--- src/rtl/layer_run_ctrl.sv ---
// layer_run_ctrl: turns host go/halt/abort into the conv top's start pulse and halt level, counting active cycles.
// Optional watchdog is compiled in with `define RUN_CTRL_WATCHDOG_EN.
module layer_run_ctrl #(
   parameter int          CYC_W       = 32,
   parameter int unsigned TIMEOUT_CYC = 'd100000
) (
   input  logic             clk,
   input  logic             rst,
   input  logic             host_go,
   input  logic             host_halt,
   input  logic             host_abort,
   input  logic             core_done,
   output logic             start,
   output logic             halt,
   output logic             busy,
   output logic             done,
   output logic             timeout_err,
   output logic [CYC_W-1:0] run_cycles
);

   typedef enum logic [2:0] {
      S_IDLE   = 3'd0,
      S_LAUNCH = 3'd1,
      S_RUN    = 3'd2,
      S_PAUSE  = 3'd3,
      S_DONE   = 3'd4
   } state_t;

   state_t           r_state;
   state_t           w_next;
   logic             r_start;
   logic             r_halt;
   logic             r_busy;
   logic             r_done;
   logic [CYC_W-1:0] r_run_cycles;
   logic             w_go_acc;
   logic             w_wd_trip;
   logic             w_wd_hit;
   logic             w_cnt_en;

   if (CYC_W < 1 || TIMEOUT_CYC < 1 ||
       64'(TIMEOUT_CYC) > ((64'd1 << CYC_W) - 64'd1)) begin : g_bad_param
      $error("layer_run_ctrl: TIMEOUT_CYC out of range for CYC_W");
   end

`ifdef RUN_CTRL_WATCHDOG_EN
   logic r_timeout_err;
   assign w_wd_trip = (r_run_cycles == CYC_W'(TIMEOUT_CYC));
`else
   assign w_wd_trip = 1'b0;
`endif

   assign w_go_acc = (r_state == S_IDLE) && host_go;
   assign w_wd_hit = (r_state == S_RUN) && !core_done && w_wd_trip;
   // the trip edge itself is not counted, so run_cycles reports the limit that fired
   assign w_cnt_en = (r_state == S_RUN) && !w_wd_hit && (r_run_cycles != {CYC_W{1'b1}});

   // state register
   always_ff @(posedge clk or posedge rst) begin
      if (rst) begin
         r_state <= S_IDLE;
      end else begin
         r_state <= w_next;
      end
   end

   // next-state decode; core_done > watchdog > abort > halt
   always_comb begin
      w_next = r_state;
      case (r_state)
         S_IDLE: begin
            if (host_go) w_next = S_LAUNCH;
            else         w_next = S_IDLE;
         end
         S_LAUNCH: w_next = S_RUN;
         S_RUN: begin
            if (core_done)       w_next = S_DONE;
            else if (w_wd_hit)   w_next = S_IDLE;
            else if (host_abort) w_next = S_IDLE;
            else if (host_halt)  w_next = S_PAUSE;
            else                 w_next = S_RUN;
         end
         S_PAUSE: begin
            if (core_done)       w_next = S_DONE;
            else if (host_abort) w_next = S_IDLE;
            else if (!host_halt) w_next = S_RUN;
            else                 w_next = S_PAUSE;
         end
         S_DONE:  w_next = S_IDLE;
         default: w_next = S_IDLE;
      endcase
   end

   // outputs registered from the next state so they line up with state entry
   always_ff @(posedge clk or posedge rst) begin
      if (rst) begin
         r_start <= 1'b0;
         r_halt  <= 1'b0;
         r_busy  <= 1'b0;
         r_done  <= 1'b0;
      end else begin
         r_start <= (w_next == S_LAUNCH);
         r_halt  <= (w_next == S_PAUSE);
         r_busy  <= (w_next != S_IDLE);
         r_done  <= (w_next == S_DONE);
      end
   end

   // active-cycle counter, cleared on accepted go, saturating
   always_ff @(posedge clk or posedge rst) begin
      if (rst) begin
         r_run_cycles <= {CYC_W{1'b0}};
      end else if (w_go_acc) begin
         r_run_cycles <= {CYC_W{1'b0}};
      end else if (w_cnt_en) begin
         r_run_cycles <= r_run_cycles + {{(CYC_W-1){1'b0}}, 1'b1};
      end else begin
         r_run_cycles <= r_run_cycles;
      end
   end

`ifdef RUN_CTRL_WATCHDOG_EN
   // sticky watchdog flag
   always_ff @(posedge clk or posedge rst) begin
      if (rst) begin
         r_timeout_err <= 1'b0;
      end else if (w_go_acc) begin
         r_timeout_err <= 1'b0;
      end else if (w_wd_hit) begin
         r_timeout_err <= 1'b1;
      end else begin
         r_timeout_err <= r_timeout_err;
      end
   end
   assign timeout_err = r_timeout_err;
`else
   assign timeout_err = 1'b0;
`endif

   assign start      = r_start;
   assign halt       = r_halt;
   assign busy       = r_busy;
   assign done       = r_done;
   assign run_cycles = r_run_cycles;

endmodule

--- config.mk ---
export PLATFORM = ihp-sg13g2
export DESIGN_NAME = layer_run_ctrl
export DESIGN_NICKNAME = d
export VERILOG_FILES = /design/src/rtl/layer_run_ctrl.sv
export SDC_FILE = /design/constraint.sdc
export NUM_CORES = 1
export LEC_CHECK = 0
export BUFFER_PORTS_ARGS = -buffer_cell sg13g2_buf_2
export CAP_MARGIN = 20
export CORE_AREA = 24 24 113 116
export CTS_BUF_LIST = sg13g2_buf_2 sg13g2_buf_4 sg13g2_buf_8
export DETAILED_ROUTE_END_ITERATION = 10
export DIE_AREA = 0 0 137 140
export PLACE_DENSITY = 0.82
export SYNTH_ARGS = -nofsm -noshare
export SYNTH_HDL_FRONTEND = slang
export SYNTH_SLANG_ARGS = --single-unit
--- constraint.sdc ---
create_clock -name clk -period 1.4 [get_ports clk]
set_input_delay 0.21 -clock clk [delete_from_list [all_inputs] [get_ports clk]]
set_output_delay 0.21 -clock clk [all_outputs]
set_load 0.03 [all_outputs]
## Yosys cells after proc, flatten, opt, wreduce, memory -nomap -nowiden

Cells that the tools add are included.

- Reduce and logical (&&, ||, !) cells: 6
- Muxes and demuxes: 7
- Eq/ne operators: 7
- $add $sub $neg: 1

Operators with widths:

| kind | number |
|---|---|
| $mux W32 | 2 |
| $add A32 B1 Y32 const B | 1 |
| $ne A32 B32 Y1 const B | 1 |
| $eq A3 B2 Y1 const B | 3 |
| $pmux W3 S3 | 1 |
| $eq A3 B1 Y1 const B | 2 |
| $eq A3 B3 Y1 const B | 1 |
| $logic_not A3 Y1 | 1 |
| $mux W3 | 1 |
| $reduce_bool A3 Y1 | 1 |
| $logic_and A1 B1 Y1 | 2 |
| $mux W1 | 2 |
| $mux W2 | 1 |
| $reduce_bool A2 Y1 | 1 |
| $reduce_or A2 Y1 | 1 |

- Word-level logic and storage cells: 27
- Bits in registers: 39
- Input port bits: 6

## Depth between registers and ports, before layout

Gate-level depths: netlist (run 1).

- Depth after elaboration: 5
- Gate-level depth with buffers: 7

## Worst setup path after synthesis (run 1)

Ideal clock, no wire load.

- Path type: register to register
- Start point: reg r_run_cycles[0], in the netlist run_cycles[0]
- End point: reg r_run_cycles[11], in the netlist run_cycles[11]
- Path slack: -0.049 ns
- Cell stages (with the launch flop): 7
- Setup time: 0.135 ns
- Data arrival time: 1.314 ns
- Buffers on the path: 1
- Period minus slack after synthesis: 1.449 ns
- Data required time: 1.265 ns
- Cells stage by stage: dfrbpq_1 nand3_1 nor4_2 nand3b_1 buf_4 and4_2 nor4_2

- Longest elaborated chain between the ends: 3

Ends and longest elaborated chain:

| element | line | text |
|---|---|---|
| from (decl) | 35 | `logic [CYC_W-1:0] r_run_cycles;` |
| from (signal assigned) | 112 | `r_run_cycles <= {CYC_W{1'b0}};` |
| from (signal assigned) | 114 | `r_run_cycles <= {CYC_W{1'b0}};` |
| from (signal assigned) | 116 | `r_run_cycles <= r_run_cycles + {{(CYC_W-1){1'b0}}, 1'b1};` |
| $add A32 B1 Y32 or $ne A32 B32 Y1 (tied branches) | 116, 56 |  |
| $mux W32 or $logic_and A1 B1 Y1 (tied branches) | 115, 56 |  |
| $mux W32 or $reduce_bool A2 Y1 (tied branches) | n/a |  |

Parallel ways exist; a longest one is shown, timed or not. The select of a mux whose other input is x is not followed.
A chain may end at the register's enable or synchronous reset.

## Worst setup path in the final report (run 1)

- Start point: reg r_run_cycles[10], in the netlist run_cycles[10]
- End point: reg r_run_cycles[30], in the netlist run_cycles[30]

Same word-level chain as after synthesis.

==> summary.txt, run 1 <==
Die
  – Die width: 137 um
  – Boundary Pins: between 40 and 50
  – Core area: 7720 um^2
  – # rows: 23
  – Die Y: ~140 um
  – Area of the die: 19200 um^2
  – Starting Density: 51.3%
  – Tap cells: 0

Detailed routing
  – Total wire length: 8980 um
  – Metal2 WL: 4690 um
  – Final ANT Viol Nets: 0
  – Pre-antenna DRT Iters: 4
  – Vias: 2105
  – Drt wl/cell: around 26 um
  – DRC: 0
  – Metal3 WL post-DR: 3880 um
  – Metal4 wire len: 415 um
  – DR iter-0 viols: 199
  – Drt via density: 6.15

Power and ir drop
  – Maximum vdd drop: 4.93 mV
  – Pwr dens: 595 nW/um^2
  – Pwr Total: 2.87 mW
  – Pleak: 203 nW

Timing
  – Tmin final: 1.36 ns
  – Max-fanout violation count: 0
  – Final TNS setup: 0 ns
  – Final hold violation count: 0
  – Post-route clock period utilization: 97.3%
  – Max Transition Viols Final: 0
  – Worst hold margin: about 0.15 ns
  – Final-report setup violation count: 0
  – Max frequency: between 700 and 800 MHz
  – Slew Limit Headroom: 87.6%
  – Worst Skew: approximately 0.008 ns
  – Worst setup margin: 0.0380 ns
  – Worst-Margin Slew: approximately 0.31 ns

Finish
  – P&R area growth vs syn: 21.8%
  – Nets: around 340
  – Post-Layout Cell Count: 342
  – N_diodes: 0
  – Final Util: 62.5%
  – Layout cell share with drive strength beyond 1: approximately a quarter
  – Final Cell Area: 4820 um^2

Setup path
  – Crit Path Max Fanout: 7
  – Worst setup path startpoint: run_cycles[10]
  – Slowest stage cell, crit path: nor4_2
  – Worst setup endpoint: run_cycles[30]
  – Reg2Reg Capture Point: run_cycles[30]
  – FF-to-FF Start: run_cycles[10]
  – Crit start category: flip-flop
  – Crit end category: flip-flop
  – R2R cell count: 6
  – Worst EP required: 1.51 ns
  – Crit path largest cell delay: between 0.2 and 0.25 ns
  – R2R Setup Slk: 0.04 ns
  – Worst setup path category: flip-flop to flip-flop
  – Critical path arrival: 1.47 ns
  – Critical-path cell list: nand4_1 > or4_1 > buf_4 > nor4_2 > a21o_1 > nand3_1

Clocking
  – Clk slew on worst S/H paths: roughly 0.040 ns
  – Clock sink total: 38
  – Root buffer cell: buf_4
  – Hold-fix buffers, CTS: 0
  – H-Tree Depth: 3
  – Clock latency on the worst-skew pair: ~0.23 ns
  – CTS Buffer Depth: 2
  – CTS buffer count: 9
  – CTS tree: built

Placed design
  – Dpl hpwl: 6810 um
  – Dpl cells: about 320
  – Placer's final routability congestion estimate: approximately 0.49
  – Placed inst area: 4570 um^2
  – # port buffers: 41
  – Place WS: -0.0359 ns

Logic synthesis
  – Post-synth cell types: 32
  – Post-Syn Area: 3960 um^2
  – Syn_area_per_cell: 15.8 um^2
  – Mapped Nets: around 260
  – Ys flop type: dfrbpq_1
  – Sequential area share after synthesis: 47.0%
  – Synth Instances: 251
  – Ys Warns: 1
  – Register bit count reported by yosys: 38

Global routing
  – Largest net degree at the start of global routing: 9
  – Initial antenna violation count: 0
  – First-pass GRT wire length: 13700 um
  – Global routing's busiest layer: Metal2
  – Vias in the first global route: 2122
  – Tot GR Track Use: under 10%
  – Metal4 Use GR: less than 1%
  – Remaining global-route overflow: 0
  – GRT Metal3 Usage: 9.56%
  – Metal2 Resource Use GR: 16.3%

Min path
  – Worst hold path class: primary input to flip-flop
  – Hold_sp: host_halt

Run status
  – Status: complete, no violations

Run
  – Maxcap violations: 0
flip-flops by register name, summed over array words and instances, names as in the netlist:
register    flops
run_cycles     32
r_state         2
busy            1
done            1
halt            1
start           1
cells by family after synthesis:
kind of cell | synth area share (%)
AND/OR/NAND/NOR | 31.6
AO/OA/AOI/OAI | 9.76
flip-flops | 47.0
buffers and inverters | 5.32
multiplexers | 5.04
XOR/XNOR | 1.10
other | 0.183
power breakdown:
group          internal [mW]  switching (mW)
Clock                  0.294           0.267
Combinational          0.218           0.426
Sequential              1.62          0.0442
worst min path at each step:
| stage | to | cells after the start |
|---|---|---|
| finish | halt | 2 |
| global route | halt | 2 |
| CTS | halt | 2 |
| detailed placement | r_state[1] | 1 |
| global placement | r_state[1] | 1 |
| floorplan | done | 1 |
layout by cell type (no fill, tap or decap):
cell      count
nand3_1      15
and3_1        3
o21ai_1      20
nand2_1      22
xnor2_1       3
dfrbpq_2      8
a21oi_2       1
nor4_1        3
inv_1        23
and4_2        2
dfrbpq_1     30
nor3_1        7
and4_1        1
a21oi_1      13
or2_1         1
nand2b_1      3
nor2b_1       4
nor2_1       16
or3_1         6
nor3_2        1
nor4_2        6
and2_2        1
nor2_2        3
buf_1        36
a22oi_1       2
tielo         1
and2_1        7
nand3b_1      2
nand4_1      19
buf_2        53
mux2_1       11
or2_2         1
buf_4        11
or4_1         3
a21o_1        4
cell type report:
cell class,instances,area (um^2)
Clock inverter,2,10.9
Multi-Input combinational cell,180,1910
Timing Repair Buffer,87,735
Clock buffer,13,167
Fill cell,412,2900
Tie cell,1,7.26
Sequential cell,38,1880
Inverter,21,114
worst max-delay path: cells and delay by family (launching register included):
| family | cells | cell delay [ns] |
|---|---|---|
| compound gates | 1 | 0.17 |
| buf+inv | 1 | 0.11 |
| flops | 1 | 0.21 |
| simple gates | 4 | 0.75 |
Yosys cell counts, drive strengths merged, types with 4 or more instances:
master / n / share of area [%]
nand2: 22 / 4.0
mux2: 11 / 5.0
or3: 6 / 1.9
and2: 8 / 1.8
a21oi: 14 / 3.3
a21o: 4 / 1.3
nor3: 8 / 2.0
buf: 11 / 2.4
nor2: 19 / 3.6
dfrbpq: 38 / 47
inv: 21 / 2.9
nor2b: 4 / 0.92
nand3: 15 / 3.4
o21ai: 20 / 4.6
nor4: 9 / 3.6
nand4: 19 / 5.2
metal layers:
layer,up-vias,part of all wire (%)
Metal1,1097,-
Metal4,0,4.6
Metal2,937,52
Metal3,71,43
Metal5,-,0
repair_timing:
action	in CTS	in global routing
setup buffers	2	2
resized for setup	0	11
setup endpoints to repair	10	23
pin swaps	1	9
Note: power is estimated with default switching activity, not from simulation.
==> run 2, diff against run 1 <==
Clock period 1.4 ns to 1.2 ns, I/O delays scaled along.
==> run 2 against run 1 <==
Compared with the run above:
- the flow now finishes with violations (negative setup slack)
- via count increased by 10%
- final area increased by 10%
- sequential share of layout area decreased by 3.6 points
- clock power increased by 20%
- global-route usage increased by 0.26 points
- wire length increased by 4.6%
- first-iteration DRC count decreased by 14%
- critical endpoint is now run_cycles[27]
- largest cell class unchanged
==> summary.txt, run 2 (synthesis gave the netlist of run 1 again) <==
Run
  – Maxcap violations: 0

Detailed routing
  – DRC: 0
  – Metal2 WL: 4830 um
  – Pre-antenna DRT Iters: 4
  – Metal4 wire len: 494 um
  – Vias: roughly 2300
  – Drt via density: 5.98
  – Metal3 WL post-DR: 4070 um
  – Total wire length: 9400 um
  – DR iter-0 viols: 172
  – Final ANT Viol Nets: 0
  – Drt wl/cell: 24.2 um

Global routing
  – Tot GR Track Use: 6.52%
  – Largest net degree at the start of global routing: 9
  – Initial antenna violation count: 0
  – First-pass GRT wire length: 14400 um
  – Vias in the first global route: 2267
  – Remaining global-route overflow: 0

Setup path
  – Top cell family by delay on the critical path: simple AND/OR/NAND/NOR gates
  – Crit end category: flip-flop
  – Crit Path Max Fanout: 4
  – FF-to-FF Start: run_cycles[10]
  – R2R cell count: 10
  – Worst setup path startpoint: run_cycles[10]
  – Most used cell, CP: buf_1
  – Worst setup endpoint: run_cycles[27]
  – Worst EP required: 1.31 ns
  – Critical path arrival: about 1.5 ns
  – Reg2Reg Capture Point: run_cycles[27]
  – Worst setup path category: flip-flop to flip-flop
  – Buffer and inverter count on the worst path: 5
  – Crit path largest cell delay: about 0.19 ns
  – Slowest stage cell, crit path: dfrbpq_2
  – Number of cells on the critical path: 10
  – R2R Setup Slk: -0.14 ns
  – Crit start category: flip-flop
  – Critical-path cell list: nand4_1 > buf_2 > buf_1 > nor4_2 > buf_1 > buf_1 > buf_2 > nand2_2 > or4_1 > nand3_1

Die
  – # rows: 23
  – Starting Density: 51.3%
  – Area of the die: 19200 um^2
  – Tap cells: 0
  – Die Y: about 140 um
  – Die width: about 140 um
  – Boundary Pins: 43
  – Core area: roughly 7700 um^2

Timing
  – Max-fanout violation count: 0
  – Post-route clock period utilization: 112%
  – Final hold violation count: 0
  – Tmin final: 1.34 ns
  – Worst-Margin Slew: 0.229 ns
  – Slew Limit Headroom: 90.9%
  – Worst Skew: about 0.014 ns
  – Final-report setup violation count: 30
  – RSZ-0062 raised after global routing: yes
  – Worst setup margin: -0.145 ns
  – Max Transition Viols Final: 0
  – Max frequency: 744 MHz
  – Worst hold margin: roughly 0.11 ns

Clocking
  – Clk slew on worst S/H paths: 0.04 ns
  – Hold-fix buffers, CTS: 0
  – Clock sink total: 38
  – H-Tree Depth: 3
  – CTS Buffer Depth: 2
  – Root buffer cell: buf_4
  – Clock latency on the worst-skew pair: 0.24 ns
  – CTS buffer count: 9
  – CTS tree: built

Placed design
  – Dpl cells: 357
  – Place WS: -0.0918 ns
  – Placer's final routability congestion estimate: 0.512
  – Dpl hpwl: 7080 um
  – # port buffers: 41

Power and ir drop
  – Pleak: 184 nW
  – Flop pwr share: 55.4%
  – Clock network fraction of total power: 19.3%
  – Switching share of power: 25.8%
  – Pwr Total: 3.47 mW
  – Maximum vdd drop: 8.96 mV
  – Sw Pwr: between 0.8 and 0.9 mW
  – Pwr dens: 653 nW/um^2
  – Int Pwr: 2.58 mW
  – Comb power frac: 25.3%

Finish
  – N_diodes: 0
  – Post-Layout Cell Count: 389
  – Nets: 390
  – Register area: 1880 um^2
  – Commonest non-fill, non-tap cell in the layout: buf_1
  – Area of the multi-input gates: 1960 um^2
  – Layout cell share with drive strength beyond 1: 27.2%
  – Max reg flops: 32
  – P&R area growth vs syn: 34.4%
  – Fillers: 359
  – Most frequent cells in the layout: 73 x buf_1, 58 x buf_2, 28 x dfrbpq_1

Run status
  – Status: complete, but fails checks
  – Failing checks: negative setup slack

Min path
  – Worst hold path class: primary input to flip-flop
-- run 2: changes by cell type in the layout (fill, tap and decap cells not counted), moves of 2 or more --
cell      delta
nor3_1       -4
a21oi_1      -3
dfrbpq_1     -2
buf_8        +3
dfrbpq_2     +2
buf_2        +5
nor3_2       +4
buf_1       +37
a21oi_2      +3
-- run 2: final cells by class --
cell class	instances	area share, %
multi-input combinational	180	36.9
sequential	38	35.3
timing repair buffer	133	22.0
clock buffer	14	3.31
inverter	21	2.15
clock inverter	2	0.205
tie	1	0.136
-- run 2: per-stage QoR --
| stage | setup TNS [ns] | util [%] | cell area [um^2] |
|---|---|---|---|
| 2_1_floorplan | -3.09 | - | 3990 |
| 3_5_place_dp | -0.970 | 63.1 | 4870 |
| 6_report | -3.00 | 68.9 | 5320 |
| 4_1_cts | -0.741 | 66.7 | 5150 |
| 5_1_grt | -5.21 | 68.9 | 5320 |
| 3_3_place_gp | -0.0917 | 63.1 | 4870 |
-- run 2: layer usage --
metal	global-route usage, %	vias to the layer above	part of all wire, %
Metal1	-	1190	-
Metal2	16.8	1049	51
Metal3	10.1	87	43
Metal4	0.0712	0	5.3
Metal5	0	-	0
-- run 2: what timing repair did --
| action | CTS | global route |
|---|---|---|
| endpoints found under the setup margin | 28 | 32 |
| resized for setup | 7 | 15 |
| pin swaps | 12 | 14 |
| setup buffers | 11 | 8 |
-- run 2: worst register-to-register path: cells and delay by family, from the launching register on --
family / cells / stage delay [ns]
buffers and inverters: 5 / 0.45
DFF: 1 / 0.19
and+or+nand+nor: 5 / 0.58
-- run 2: power groups by stage --
stage / combinational [mW] / clock [mW] / sequential, mW
2_1_floorplan: 0.367 / 0 / 2.07
3_3_place_gp: 0.792 / 0 / 1.94
3_5_place_dp: 0.812 / 0 / 1.95
4_1_cts: 0.845 / 0.682 / 1.92
5_1_grt: 0.963 / 0.735 / 1.93
6_report: 0.878 / 0.671 / 1.92
-- run 2: worst min-delay path by stage --
stage                        start             end  slack, ns  cells past startpoint
floorplan                core_done            done       0.27                      1
global placement    run_cycles[31]  run_cycles[31]       0.30                      2
detailed placement  run_cycles[31]  run_cycles[31]       0.31                      2
CTS                      host_halt            halt        0.1                      2
global route             host_halt            halt       0.09                      2
finish                   host_halt            halt       0.11                      2
==> run 3, diff against run 2 <==
Settings changed: ABC_AREA set to 1, CORE_AREA 24 24 113 116 to 24 24 111 114, DIE_AREA 0 0 137 140 to 0 0 135 138, GPL_TIMING_DRIVEN set to 0, PLACE_DENSITY 0.82 to 0.83.
==> run 3 against run 2 <==
Compared with the run above:
- the flow still finishes with violations (negative setup slack)
- combinational power is 8.8% higher
- total power is 1.5% higher
- area after synthesis is 4.9% lower
- largest cell class is now sequential cells
==> summary.txt, run 3 <==
Run status
  – Status: complete, but fails checks
  – Failing checks: negative setup slack

Timing
  – Worst Skew: approximately 0.013 ns
  – RSZ-0062 raised after global routing: yes
  – Final-report setup violation count: 32
  – Tmin final: 2.53 ns
  – Post-route clock period utilization: 211%
  – Max frequency: just under 400 MHz
  – Final hold violation count: 0
  – Max-fanout violation count: 0
  – Slew Limit Headroom: roughly nine tenths
  – Worst setup margin: -1.33 ns
  – Worst-Margin Slew: 0.283 ns
  – Max Transition Viols Final: 0

Detailed routing
  – Drt via density: 6.15
  – DR iter-0 viols: 357
  – Final ANT Viol Nets: 0
  – Pre-antenna DRT Iters: 4
  – Total wire length: between 10000 and 15000 um
  – Vias: 2583
  – Drt wl/cell: 26.6 um
  – DRC: 0

Finish
  – Final Util: 71.7%
  – Max reg flops: 32
  – Commonest non-fill, non-tap cell in the layout: buf_1
  – N_diodes: 0
  – Nets: 421
  – Most frequent cells in the layout: 81 x buf_1, 57 x buf_2, 50 x nand2_1
  – P&R area growth vs syn: 43.8%
  – Layout cell share with drive strength beyond 1: 28.3%
  – Final Cell Area: 5410 um^2

Global routing
  – Largest net degree at the start of global routing: 9
  – Remaining global-route overflow: 0
  – Tot GR Track Use: 7.62%
  – First-pass GRT wire length: 15800 um
  – Vias in the first global route: 2373
  – Initial antenna violation count: 0

Clocking
  – H-Tree Depth: 3
  – Clock latency on the worst-skew pair: 0.24 ns
  – Clk slew on worst S/H paths: 0.04 ns
  – CTS buffer count: 9
  – CTS Buffer Depth: 2
  – Root buffer cell: buf_4
  – Hold-fix buffers, CTS: 0
  – Clock sink total: 38
  – CTS tree: built

Setup path
  – Crit path largest cell delay: around 0.22 ns
  – Most used cell, CP: nor3_2
  – Crit end category: flip-flop
  – Critical path arrival: 2.64 ns
  – Crit Path Max Fanout: 4
  – Slowest stage cell, crit path: nand4_1
  – R2R Setup Slk: -1.33 ns
  – Buffer and inverter count on the worst path: 5
  – Critical-path cell list: inv_2 > nor3_2 > nand4_1 > nor3_2 > nand4_1 > nor3_2 > nand4_1 > nor3_2 > nand4_1 > nor3_2 > nand3_1 > buf_2 > nand2_2 > buf_1 > buf_2 > inv_4 > nand2_1 > nand2_1
  – R2R cell count: 18
  – Crit start category: flip-flop
  – Reg2Reg Capture Point: run_cycles[25]
  – Number of cells on the critical path: 18
  – Top cell family by delay on the critical path: simple AND/OR/NAND/NOR gates
  – Worst setup path category: flip-flop to flip-flop
  – FF-to-FF Start: run_cycles[2]
  – Worst EP required: 1.31 ns

Die
  – Die width: roughly 140 um
  – # rows: 23
  – Tap cells: 0
  – Starting Density: 49.8%
  – Core area: 7550 um^2
  – Die Y: 138 um
  – Area of the die: 18600 um^2
  – Boundary Pins: 43

Logic synthesis
  – Syn_area_per_cell: 14.0 um^2
  – Synth Instances: approximately 270
  – Sequential area share after synthesis: ~50%
  – Mapped Nets: between 200 and 300
  – Post-Syn Area: 3760 um^2
  – Post-synth top cells: 62 x nand2_1, 43 x inv_1, 38 x dfrbpq_1
  – Ys Warns: 1
  – Post-synth cell types: 19
  – Most frequent cell after synthesis: nand2_1
  – Most area-consuming cells after synthesis: dfrbpq_1 49%, nand2_1 12%, nand4_1 7.5%, nand3_1 6.7%, inv_1 6.2%
  – Ys flop type: dfrbpq_1
  – Synth top area share: 49.4%
  – Synth area leader: dfrbpq_1
  – Register bit count reported by yosys: 38

Power and ir drop
  – Switching share of power: a little over a quarter
  – Pwr Total: 3.52 mW
  – Comb power frac: approximately 27%
  – Clock network fraction of total power: between 10% and 20%
  – Pwr dens: 651 nW/um^2
  – Sw Pwr: just over 0.9 mW
  – Pleak: 177 nW
  – Maximum vdd drop: 5.78 mV
  – Flop pwr share: 53.7%
  – Int Pwr: 2.61 mW

Min path
  – WHS Path Cells: 3
  – Hold Path End: done
  – Hold_sp: core_done
  – Worst hold path class: primary input to flip-flop

Placed design
  – Placed inst area: 4280 um^2
  – Dpl hpwl: 6060 um
  – # port buffers: 41
  – Placer's final routability congestion estimate: 0.477

Run
  – Maxcap violations: 0
-- run 3: repair_timing --
item | 4_1_cts | 5_1_grt
pin swaps | 18 | 18
setup endpoints to repair | 32 | 33
setup buffers | 90 | 16
resized for setup | 37 | 31
-- run 3: power groups by stage --
stage          Sequential (mW)  Clock, mW  Combinational (mW)
2_1_floorplan             1.98          0               0.341
3_3_place_gp              1.92          0               0.576
3_5_place_dp              1.92          0               0.641
4_1_cts                   1.89      0.678               0.842
5_1_grt                   1.89      0.734                1.02
6_report                  1.89      0.677               0.955
-- run 3: worst reg2reg max path, stage by stage (launching register included) --
cell and delay, ns:
dfrbpq_2 0.21, inv_2 0.06, nor3_2 0.12, nand4_1 0.16, nor3_2 0.15, nand4_1 0.21
nor3_2 0.17, nand4_1 0.18, nor3_2 0.15, nand4_1 0.22, nor3_2 0.12, nand3_1 0.14
buf_2 0.13, nand2_2 0.08, buf_1 0.09, buf_2 0.10, inv_4 0.04, nand2_1 0.05
nand2_1 0.06
-- run 3: kinds of logic (layout without fill, tap and decap cells) --
kind of cell / after synthesis / count (layout) / synth area share (%)
AOI/OAI and AO/OA: 11 / 11 / 2.65
xor gates and xnor gates: 3 / 3 / 1.16
buffers and inverters: 55 / 207 / 9.78
DFF: 38 / 38 / 49.4
other: 1 / 1 / 0.193
and+or+nand+nor: 160 / 160 / 36.8
-- run 3: routing by layer --
layer	global-route usage (%)	share of wire [%]	wire length [um]
Metal2	19.9	49	5440
Metal3	10.5	38	4220
Metal4	1.11	13	1500
Metal5	0	0.21	24
-- run 3: worst max-delay path by stage --
stage | endpoint | slack [ns] | from
final | run_cycles[25] | -1.33 | run_cycles[2]
after floorplan | run_cycles[5] | -1.03 | run_cycles[1]
after detailed placement | run_cycles[12] | -1.70 | run_cycles[0]
after CTS | run_cycles[13] | -1.22 | run_cycles[0]
after global routing | run_cycles[25] | -1.48 | run_cycles[2]
after global placement | run_cycles[12] | -1.31 | run_cycles[1]
-- run 3: layout make-up --
type,count,area (um^2)
Buffer,11,136
Clock buffer,14,176
Clock inverter,2,10.9
Fill cell,323,2140
Inverter,43,243
Multi-Input combinational cell,174,1630
Sequential cell,38,1870
Tie cell,1,7.26
Timing Repair Buffer,137,1350
-- run 3: through the flow --
stage,hold slack [ns],instances,TNS (ns),setup slack (ns)
CTS,0.108,420,-37.72,-1.22
floorplan,0.275,268,-32.35,-1.03
global route,0.0992,420,-44.81,-1.48
finish,0.118,420,-40.34,-1.33
detailed placement,0.284,326,-49.44,-1.70
global placement,0.283,309,-46.96,-1.31
